## config.mk

```make
export PLATFORM = ihp-sg13g2
export DESIGN_NAME = pipe_hazard_ctrl_flat
export DESIGN_NICKNAME = d
export VERILOG_FILES = /design/src/rtl/pipe_hazard_ctrl_if.sv /design/src/rtl/pipe_hazard_ctrl.sv /design/src/flat_wrapper.sv
export SDC_FILE = /design/constraint.sdc
export NUM_CORES = 1
export LEC_CHECK = 0
export ABC_AREA = 1
export BUFFER_PORTS_ARGS = -buffer_cell sg13g2_buf_2
export CORE_MARGIN = 22
export CORE_UTILIZATION = 25
export CTS_CLUSTER_SIZE = 5
export DETAILED_ROUTE_END_ITERATION = 12
export SYNTH_ARGS = -nofsm -noshare
export SYNTH_HDL_FRONTEND = slang
export SYNTH_SLANG_ARGS = --single-unit
```

## constraint.sdc

```tcl
create_clock -name clk -period 3.8 [get_ports clk]
set_input_delay 0.19 -clock clk [delete_from_list [all_inputs] [get_ports clk]]
set_output_delay 0.19 -clock clk [all_outputs]
set_load 0.1 [all_outputs]
```

## src/rtl/pipe_hazard_ctrl_if.sv

```systemverilog
// pipe_hazard_ctrl_if
//   Bundle of the hazard-controller signals exchanged with the pipeline.
//   master : pipeline side; drives the IF/ID and ID/EX instructions, the branch
//            resolution and the MDU done pulse, and receives the stall/flush controls.
//   slave  : hazard controller side.
//   Signals: id_instr, ex_instr, ex_br_taken, mdu_done          (pipeline -> ctrl)
//            stall_pc, stall_ifid, stall_idex, bubble_idex,
//            flush_ifid, mdu_start, mdu_err, stall_cnt          (ctrl -> pipeline)
interface pipe_hazard_ctrl_if #(
   parameter int unsigned CNT_W = 16
);
   logic [31:0]      id_instr;
   logic [31:0]      ex_instr;
   logic             ex_br_taken;
   logic             mdu_done;
   logic             stall_pc;
   logic             stall_ifid;
   logic             stall_idex;
   logic             bubble_idex;
   logic             flush_ifid;
   logic             mdu_start;
   logic             mdu_err;
   logic [CNT_W-1:0] stall_cnt;

   modport master (
      output id_instr, ex_instr, ex_br_taken, mdu_done,
      input  stall_pc, stall_ifid, stall_idex, bubble_idex, flush_ifid,
             mdu_start, mdu_err, stall_cnt
   );

   modport slave (
      input  id_instr, ex_instr, ex_br_taken, mdu_done,
      output stall_pc, stall_ifid, stall_idex, bubble_idex, flush_ifid,
             mdu_start, mdu_err, stall_cnt
   );
endinterface

```

## src/rtl/pipe_hazard_ctrl.sv

```systemverilog
// pipe_hazard_ctrl
//   Hazard controller for a 5-stage RV32 pipeline: load-use interlock, taken
//   branch flush, and multi-cycle MDU sequencing with a timeout watchdog.
//   Ports:
//     clk  - pipeline clock, all state on the rising edge
//     rst  - synchronous active-high reset
//     hz   - pipe_hazard_ctrl_if.slave (instructions, branch, MDU handshake,
//            stall/flush controls, sticky MDU error, saturating stall counter)
//   Parameters:
//     MDU_TIMEOUT - MDU_BUSY cycles allowed before a forced abort
//     CNT_W       - stall counter width (must match the interface CNT_W)
module pipe_hazard_ctrl #(
   parameter int unsigned MDU_TIMEOUT = 64,
   parameter int unsigned CNT_W       = 16
) (
   input logic              clk,
   input logic              rst,
   pipe_hazard_ctrl_if.slave hz
);

   localparam logic [1:0] RUN       = 2'd0;
   localparam logic [1:0] MDU_BUSY  = 2'd1;
   localparam logic [1:0] MDU_DRAIN = 2'd2;

   localparam int unsigned BW = (MDU_TIMEOUT > 1) ? $clog2(MDU_TIMEOUT) : 1;
   localparam logic [BW-1:0] BUSY_LAST = BW'(MDU_TIMEOUT - 1);

   localparam logic [6:0] OP_LOAD  = 7'b0000011;
   localparam logic [6:0] OP_LUI   = 7'b0110111;
   localparam logic [6:0] OP_AUIPC = 7'b0010111;
   localparam logic [6:0] OP_JAL   = 7'b1101111;
   localparam logic [6:0] OP_REG   = 7'b0110011;
   localparam logic [6:0] OP_STORE = 7'b0100011;
   localparam logic [6:0] OP_BR    = 7'b1100011;

   logic [1:0]       state_q, state_nx;
   logic [BW-1:0]    busy_q;
   logic [CNT_W-1:0] cnt_q;
   logic             err_q;

   logic [6:0] ex_opc, id_opc;
   logic [4:0] ex_rd, id_rs1, id_rs2;
   logic       rs1_used, rs2_used, ld_use, mdu_op, busy_timeout;

   logic stall_pc_c, stall_ifid_c, stall_idex_c, bubble_c, flush_c, start_c;

   // Instruction fields not consulted by the hazard logic.
   logic unused_bits;
   assign unused_bits = ^{hz.id_instr[31:25], hz.id_instr[14:7], hz.ex_instr[24:12]};

   // ---------------- decode ----------------
   always_comb begin
      ex_opc   = hz.ex_instr[6:0];
      ex_rd    = hz.ex_instr[11:7];
      id_opc   = hz.id_instr[6:0];
      id_rs1   = hz.id_instr[19:15];
      id_rs2   = hz.id_instr[24:20];
      rs1_used = (id_opc != OP_LUI) && (id_opc != OP_AUIPC) && (id_opc != OP_JAL);
      rs2_used = (id_opc == OP_REG) || (id_opc == OP_STORE) || (id_opc == OP_BR);
      ld_use   = (ex_opc == OP_LOAD) && (ex_rd != 5'd0) &&
                 ((rs1_used && (id_rs1 == ex_rd)) || (rs2_used && (id_rs2 == ex_rd)));
      mdu_op   = (ex_opc == OP_REG) && (hz.ex_instr[31:25] == 7'b0000001);
   end

   assign busy_timeout = (state_q == MDU_BUSY) && !hz.mdu_done && (busy_q == BUSY_LAST);

   // ---------------- control outputs ----------------
   // Branch beats load-use beats MDU start in RUN; reset forces everything low.
   always_comb begin
      stall_pc_c   = 1'b0;
      stall_ifid_c = 1'b0;
      stall_idex_c = 1'b0;
      bubble_c     = 1'b0;
      flush_c      = 1'b0;
      start_c      = 1'b0;
      if (!rst) begin
         case (state_q)
            RUN: begin
               if (hz.ex_br_taken) begin
                  flush_c  = 1'b1;
                  bubble_c = 1'b1;
               end else if (ld_use) begin
                  stall_pc_c   = 1'b1;
                  stall_ifid_c = 1'b1;
                  bubble_c     = 1'b1;
               end else if (mdu_op) begin
                  start_c = 1'b1;
               end
            end
            MDU_BUSY: begin
               stall_pc_c   = 1'b1;
               stall_ifid_c = 1'b1;
               stall_idex_c = 1'b1;
            end
            // The MDU op is replaced by a bubble so it is not started again.
            MDU_DRAIN: bubble_c = 1'b1;
            default: ;
         endcase
      end
   end

   // ---------------- next state ----------------
   always_comb begin
      state_nx = state_q;
      case (state_q)
         RUN:       if (!hz.ex_br_taken && mdu_op) state_nx = MDU_BUSY;
         MDU_BUSY:  if (hz.mdu_done || busy_timeout) state_nx = MDU_DRAIN;
         MDU_DRAIN: state_nx = RUN;
         default:   state_nx = RUN;
      endcase
   end

   // ---------------- state ----------------
   always_ff @(posedge clk) begin
      if (rst) begin
         state_q <= RUN;
         busy_q  <= '0;
         cnt_q   <= '0;
         err_q   <= 1'b0;
      end else begin
         state_q <= state_nx;
         // Held at zero outside MDU_BUSY so each entry starts counting from 0.
         if (state_q == MDU_BUSY) busy_q <= busy_q + 1'b1;
         else                     busy_q <= '0;
         if (busy_timeout) err_q <= 1'b1;
         if (stall_pc_c && (cnt_q != '1)) cnt_q <= cnt_q + 1'b1;
      end
   end

   assign hz.stall_pc    = stall_pc_c;
   assign hz.stall_ifid  = stall_ifid_c;
   assign hz.stall_idex  = stall_idex_c;
   assign hz.bubble_idex = bubble_c;
   assign hz.flush_ifid  = flush_c;
   assign hz.mdu_start   = start_c;
   assign hz.mdu_err     = err_q;
   assign hz.stall_cnt   = cnt_q;

endmodule

```

## src/flat_wrapper.sv

```systemverilog
// flat-port wrapper written by rule: the top's interface ports become plain ports
module pipe_hazard_ctrl_flat 
#(
   parameter int unsigned MDU_TIMEOUT = 64,
   parameter int unsigned CNT_W       = 16
)
  (clk, rst, hz_id_instr, hz_ex_instr, hz_ex_br_taken, hz_mdu_done, hz_stall_pc, hz_stall_ifid, hz_stall_idex, hz_bubble_idex, hz_flush_ifid, hz_mdu_start, hz_mdu_err, hz_stall_cnt);
  pipe_hazard_ctrl_if #(.CNT_W(CNT_W)) hz_i ();
  input logic clk;
  input logic rst;
  input wire logic [$bits(hz_i.id_instr)-1:0] hz_id_instr;
  input wire logic [$bits(hz_i.ex_instr)-1:0] hz_ex_instr;
  input wire logic [$bits(hz_i.ex_br_taken)-1:0] hz_ex_br_taken;
  input wire logic [$bits(hz_i.mdu_done)-1:0] hz_mdu_done;
  output wire logic [$bits(hz_i.stall_pc)-1:0] hz_stall_pc;
  output wire logic [$bits(hz_i.stall_ifid)-1:0] hz_stall_ifid;
  output wire logic [$bits(hz_i.stall_idex)-1:0] hz_stall_idex;
  output wire logic [$bits(hz_i.bubble_idex)-1:0] hz_bubble_idex;
  output wire logic [$bits(hz_i.flush_ifid)-1:0] hz_flush_ifid;
  output wire logic [$bits(hz_i.mdu_start)-1:0] hz_mdu_start;
  output wire logic [$bits(hz_i.mdu_err)-1:0] hz_mdu_err;
  output wire logic [$bits(hz_i.stall_cnt)-1:0] hz_stall_cnt;
  assign hz_i.id_instr = hz_id_instr;
  assign hz_i.ex_instr = hz_ex_instr;
  assign hz_i.ex_br_taken = hz_ex_br_taken;
  assign hz_i.mdu_done = hz_mdu_done;
  assign hz_stall_pc = hz_i.stall_pc;
  assign hz_stall_ifid = hz_i.stall_ifid;
  assign hz_stall_idex = hz_i.stall_idex;
  assign hz_bubble_idex = hz_i.bubble_idex;
  assign hz_flush_ifid = hz_i.flush_ifid;
  assign hz_mdu_start = hz_i.mdu_start;
  assign hz_mdu_err = hz_i.mdu_err;
  assign hz_stall_cnt = hz_i.stall_cnt;
  pipe_hazard_ctrl #(.MDU_TIMEOUT(MDU_TIMEOUT), .CNT_W(CNT_W)) u_core (.clk(clk), .rst(rst), .hz(hz_i));
endmodule
```

==> flow_metrics.py, run 1 <==
metrics = {
    "routing": {
        "wl_microns": 6540,
        "avgRoutedWirePerCell_microns": 21.2,
        "drc": 0,
        "vias": 1547,
        "avgViaCountPerCell": 5.01,
        "drtAntennaViolNets": 0,
        "first_iter_violations": 28,
        "first_pass_iters": 4,
    },
    "die": {
        "num_rows": 28,
        "initial_core_util_pct": 25.6,
        "core-area_sq_um": 11400,
        "die_w_microns": 152,
        "die-height_microns": 152,
        "dieArea_sq_um": 23100,
        "io_pins": 91,
        "nWellTaps": 0,
    },
    "run": {
        "drv_cap": 0,
    },
    "sta": {
        "fin_ws_ns": 1.70,
        "fmax_mhz": 477,
        "period_share_pct": 55.2,
        "maxSlewHeadroom_pct": 89.2,
        "finalClockSkew_ns": 0.00639,
        "tightest_slew_ns": 0.271,
        "hold_viol_final": 0,
        "fanout_violations": 0,
        "fin_crit_ns": 2.10,
        "fin_setup_tns_ns": 0,
        "rsz0062_at_grt": "no",
        "maxSlewViolCount": 0,
        "finalSetupViolations": 0,
    },
    "layout": {
        "drive_above_1_share_pct": 23.9,
        "syn_to_final_growth_pct": 27.0,
        "fillCellCount": 762,
        "diodes": 0,
        "fin_nets": 376,
    },
    "critical_path": {
        "cp_data_required_time_ns": 3.87,
        "start_kind": "register",
        "cp_max_fo": 8,
        "arrival_ns": 2.17,
        "path_class": "reg2reg",
        "end_kind": "register",
    },
    "global_routing": {
        "use_metal3_pct": 6.96,
        "gr-usage-metal4_pct": 0,
        "use_metal2_pct": 8.48,
        "grt_pass1_wl_microns": 9860,
        "grt_use_total_pct": 3.82,
        "grt_pass1_vias": 1582,
        "globalRouteOverflowTotal": 0,
        "busiest_layer": "Metal2",
        "antenna_found_initial": 0,
        "grt_max_degree": 9,
    },
    "logic_synthesis": {
        "ys_ff_latch": 25,
        "synth_cells": 214,
        "ys_warn_count": 1,
        "synth_top_area_share_pct": 42.0,
        "ys.flop_type": "dfrbpq_1",
        "synth.area.top_cells": "dfrbpq_1 42%, nor2_1 7.5%, nand2_1 7.2%",
        "synth_area_per_cell_sq_um": 13.6,
        "synth_cell_type_count": 25,
        "yosysMostFrequentCell": "inv_1",
        "synth_top_area_cell": "dfrbpq_1",
        "synth_area_sq_um": 2910,
        "netlist_top_cells_count": "31 x inv_1, 30 x nor2_1, 29 x nand2_1",
        "yosysSeqAreaShare_pct": 42.0,
    },
    "cts": {
        "numClockSinks": 25,
        "cts-resized-gates": 0,
        "clk_pin_slew_ns": 0.05,
        "numCtsBuffers": 5,
        "clock_path_buffers": 2,
        "root_buffer": "buf_4",
        "cts_hold_buf": 0,
        "cts_tree": "built",
        "cts_max_level": 2,
        "clock_latency_ns": 0.20,
        "cts_setup_buffers": 0,
    },
    "power_and_ir_drop": {
        "powerDensity_nw_per_um2": 136,
        "leakagePower_nw": 492,
        "peakVddDrop_mv": 1.17,
    },
    "placed_design": {
        "port_buffers": 62,
        "pre_cts_slack_ns": 1.74,
        "gp_congestion": 0.590,
        "place_hpwl_microns": 5510,
    },
    "min_path": {
        "min_path_type": "in2reg",
    },
    "run_status": {
        "status": "completed",
    },
}
-- registers in the layout (all words and copies together) (netlist names) --
name,count
u_core.busy_q,6
u_core.hz.mdu_err,1
u_core.hz.stall_cnt,16
u_core.state_q,2
-- placed cells by master, fill, tap and decap left out, types with 9 or more instances in the layout --
cell type,instances
xnor2_1,13
tiehi,25
nand2_1,29
dfrbpq_1,25
a21oi_1,9
inv_1,34
nand3_1,22
nor2_1,30
buf_2,62
-- cell families after synthesis --
family / share of synthesized area, %
AO/OA/AOI/OAI: 6.10
XOR/XNOR: 8.47
buffers and inverters: 8.90
flip-flops: 42.0
other: 0.249
AND/OR/NAND/NOR: 34.2
-- report_power, final --
part | switching [mW] | internal (mW)
Combinational | 0.0203 | 0.0170
Sequential | 0.0000218 | 0.354
Clock | 0.0601 | 0.0511
-- stage by stage --
step	instance area, sq um	std cells	util, %	power, mW	hold WS [ns]
after global routing	3700	309	32.5	0.522	0.175
final	3700	309	32.5	0.503	0.173
after floorplan	3090	238	-	0.378	0.243
after detailed placement	3610	301	31.7	0.396	0.267
after global placement	3610	301	31.7	0.395	0.259
after CTS	3700	309	32.5	0.508	0.168
-- final cells by class --
| class | count | area [sq um] | area share (%) |
|---|---|---|---|
| Multi-Input combinational cell | 151 | 1420 | 38.5 |
| Sequential cell | 25 | 1220 | 33.1 |
| Timing Repair Buffer | 68 | 606 | 16.4 |
| Tie cell | 25 | 181 | 4.90 |
| Inverter | 32 | 176 | 4.76 |
| Clock buffer | 5 | 72.6 | 1.96 |
| Clock inverter | 3 | 16.3 | 0.441 |
-- per-layer routing --
layer   part of all wire [%]  vias up  wire length [microns]
Metal5                     0        -                      0
Metal4                  0.80        0                     52
Metal3                    50       13                   3270
Metal2                    49      654                   3210
Metal1                     -      880                      -
-- final timing paths --
kind	cells past startpoint	end	slack (ns)	start
hold reg to reg	1	u_core.busy_q[0]	0.28	u_core.busy_q[0]
setup / recovery	11	u_core.hz.stall_cnt[3]	1.70	u_core.hz.stall_cnt[0]
setup reg to reg	11	u_core.hz.stall_cnt[3]	1.70	u_core.hz.stall_cnt[0]
hold / removal	2	u_core.hz.mdu_err	0.17	rst
-- worst max-delay path: stages (launching register included) --
cell	delay [ns]
dfrbpq_1	0.25
nand2_2	0.09
nor3_2	0.14
nand4_1	0.24
nor3_2	0.19
nand4_1	0.26
nor3_2	0.18
nand3_1	0.25
buf_1	0.20
nand3_1	0.06
nand2_1	0.05
nor2_1	0.06
Note: power is estimated with default switching activity, not from simulation.
==> inputs of run 2 (changes only) <==
Clock period 3.8 ns to 2.1 ns, I/O delays scaled along.
==> flow_metrics.py, run 2 (synthesis gave the netlist of run 1 again) <==
metrics = {
    "cts": {
        "root_buffer": "buf_4",
        "clock_latency_ns": 0.20,
        "clock_path_buffers": 2,
        "cts_max_level": 2,
        "clk_pin_slew_ns": 0.05,
        "numClockSinks": 25,
        "cts_hold_buf": 0,
        "cts-resized-gates": 0,
        "cts_tree": "built",
        "numCtsBuffers": 5,
    },
    "placed_design": {
        "place_hpwl_microns": 5520,
        "port_buffers": 62,
        "gp_congestion": 0.590,
        "dpl-instance-area_sq_um": 3630,
    },
    "die": {
        "die-height_microns": 152,
        "nWellTaps": 0,
        "die_w_microns": 152,
        "initial_core_util_pct": 25.6,
        "dieArea_sq_um": 23100,
        "core-area_sq_um": 11400,
        "io_pins": 91,
        "num_rows": 28,
    },
    "critical_path": {
        "end_kind": "register",
        "crit_end": "u_core.hz.stall_cnt[9]",
        "crit_family": "simple AND/OR/NAND/NOR gates",
        "arrival_ns": 1.98,
        "r2r_cells": 13,
        "r2r_setup_slack_ns": 0.20,
        "cp_data_required_time_ns": 2.18,
        "slowest_delay_ns": 0.24,
        "slowest_stage": "dfrbpq_1",
        "start_kind": "register",
        "crit_start": "u_core.hz.stall_cnt[1]",
        "timing.critical_path.buf_inv": 2,
        "cp.depth": 13,
        "path_class": "reg2reg",
        "timing.rr.end": "u_core.hz.stall_cnt[9]",
        "r2r_start": "u_core.hz.stall_cnt[1]",
        "cp_cell_sequence": "nand2_2 -> nor3_2 -> nand4_1 -> buf_2 -> nor3_2 -> nand4_1 -> nor3_2 -> nand2_1 -> nand2_2 -> nand2_2 -> buf_1 -> nor2_1 -> nor2_1",
        "cp_max_fo": 7,
    },
    "routing": {
        "avgRoutedWirePerCell_microns": 20.9,
        "avgViaCountPerCell": 4.97,
        "vias": 1561,
        "wl_metal4_microns": 24,
        "metal2Wirelength_microns": 3310,
        "wl_microns": 6580,
        "drc": 0,
        "first_iter_violations": 27,
        "metal3_length_microns": 3250,
        "first_pass_iters": 4,
        "drtAntennaViolNets": 0,
        "highest_layer": "Metal4",
    },
    "layout": {
        "syn_to_final_growth_pct": 28.3,
        "fin_nets": 381,
        "fin_area_sq_um": 3740,
        "drive_above_1_share_pct": 23.9,
        "mostFrequentLayoutCells": "63 x buf_2, 34 x inv_1, 30 x nor2_1",
        "diodes": 0,
        "largest_register_ffs": 16,
        "final_common_cell": "buf_2",
    },
    "sta": {
        "tightest_slew_ns": 0.223,
        "finalClockSkew_ns": 0.00263,
        "rsz0062_at_grt": "no",
        "fmax_mhz": 526,
        "period_share_pct": 90.5,
        "hold_viol_final": 0,
        "maxSlewHeadroom_pct": 91.1,
        "fin_setup_tns_ns": 0,
        "maxSlewViolCount": 0,
        "fanout_violations": 0,
        "finalSetupViolations": 0,
        "fin_crit_ns": 1.90,
        "fin_hold_ws_ns": 0.0932,
    },
    "min_path": {
        "min_path_type": "in2reg",
    },
    "global_routing": {
        "globalRouteOverflowTotal": 0,
        "grt_max_degree": 9,
        "grt_pass1_vias": 1655,
        "grt_use_total_pct": 3.89,
        "grt_pass1_wl_microns": 10300,
        "antenna_found_initial": 0,
    },
    "run": {
        "drv_cap": 0,
    },
    "power_and_ir_drop": {
        "leakagePower_nw": 485,
        "powerDensity_nw_per_um2": 243,
        "peakVddDrop_mv": 1.57,
    },
    "run_status": {
        "status": "completed",
    },
}
-- run 2: cell count changes in the layout (fill, tap and decap cells not counted) --
cell / change
buf_1: +4
buf_2: +1
-- run 2: worst min-delay path by stage --
stage / from / endpoint / cells past startpoint
floorplan: rst / u_core.hz.mdu_err / 1
global placement: u_core.busy_q[0] / u_core.busy_q[0] / 1
detailed placement: u_core.busy_q[0] / u_core.busy_q[0] / 1
CTS: rst / u_core.hz.stall_cnt[12] / 2
global route: rst / u_core.hz.stall_cnt[15] / 2
finish: rst / u_core.hz.stall_cnt[12] / 2
-- run 2: area by class of cell --
class,count,area (sq um)
Fill cell,794,7640
Timing Repair Buffer,73,644
Inverter,32,176
Sequential cell,25,1220
Clock inverter,3,16.3
Tie cell,25,181
Clock buffer,5,72.6
Multi-Input combinational cell,151,1420
-- run 2: timing repair --
item,4_1_cts,5_1_grt
setup buffers,0,2
setup endpoints to repair,0,9
hold endpoints to repair,0,0
-- run 2: power breakdown --
part           internal [mW]  switching [mW]
clock                 0.0924           0.109
sequential             0.641       0.0000359
combinational         0.0307          0.0363
total                  0.764           0.145
-- run 2: metal layers --
| metal | GRT usage, % | vias to the layer above |
|---|---|---|
| Metal4 | 0 | 0 |
| Metal5 | 0 | - |
| Metal2 | 8.74 | 662 |
| Metal1 | - | 890 |
| Metal3 | 7.00 | 9 |
-- run 2: metrics by stage --
| step | power (mW) | instances | utilization (%) | setup slack (ns) |
|---|---|---|---|---|
| floorplan | 0.684 | 238 | - | 0.00967 |
| global placement | 0.715 | 304 | 31.9 | 0.201 |
| detailed placement | 0.717 | 304 | 31.9 | 0.170 |
| CTS | 0.917 | 312 | 32.7 | 0.140 |
| global route | 0.941 | 314 | 32.8 | 0.00690 |
| finish | 0.910 | 314 | 32.8 | 0.199 |
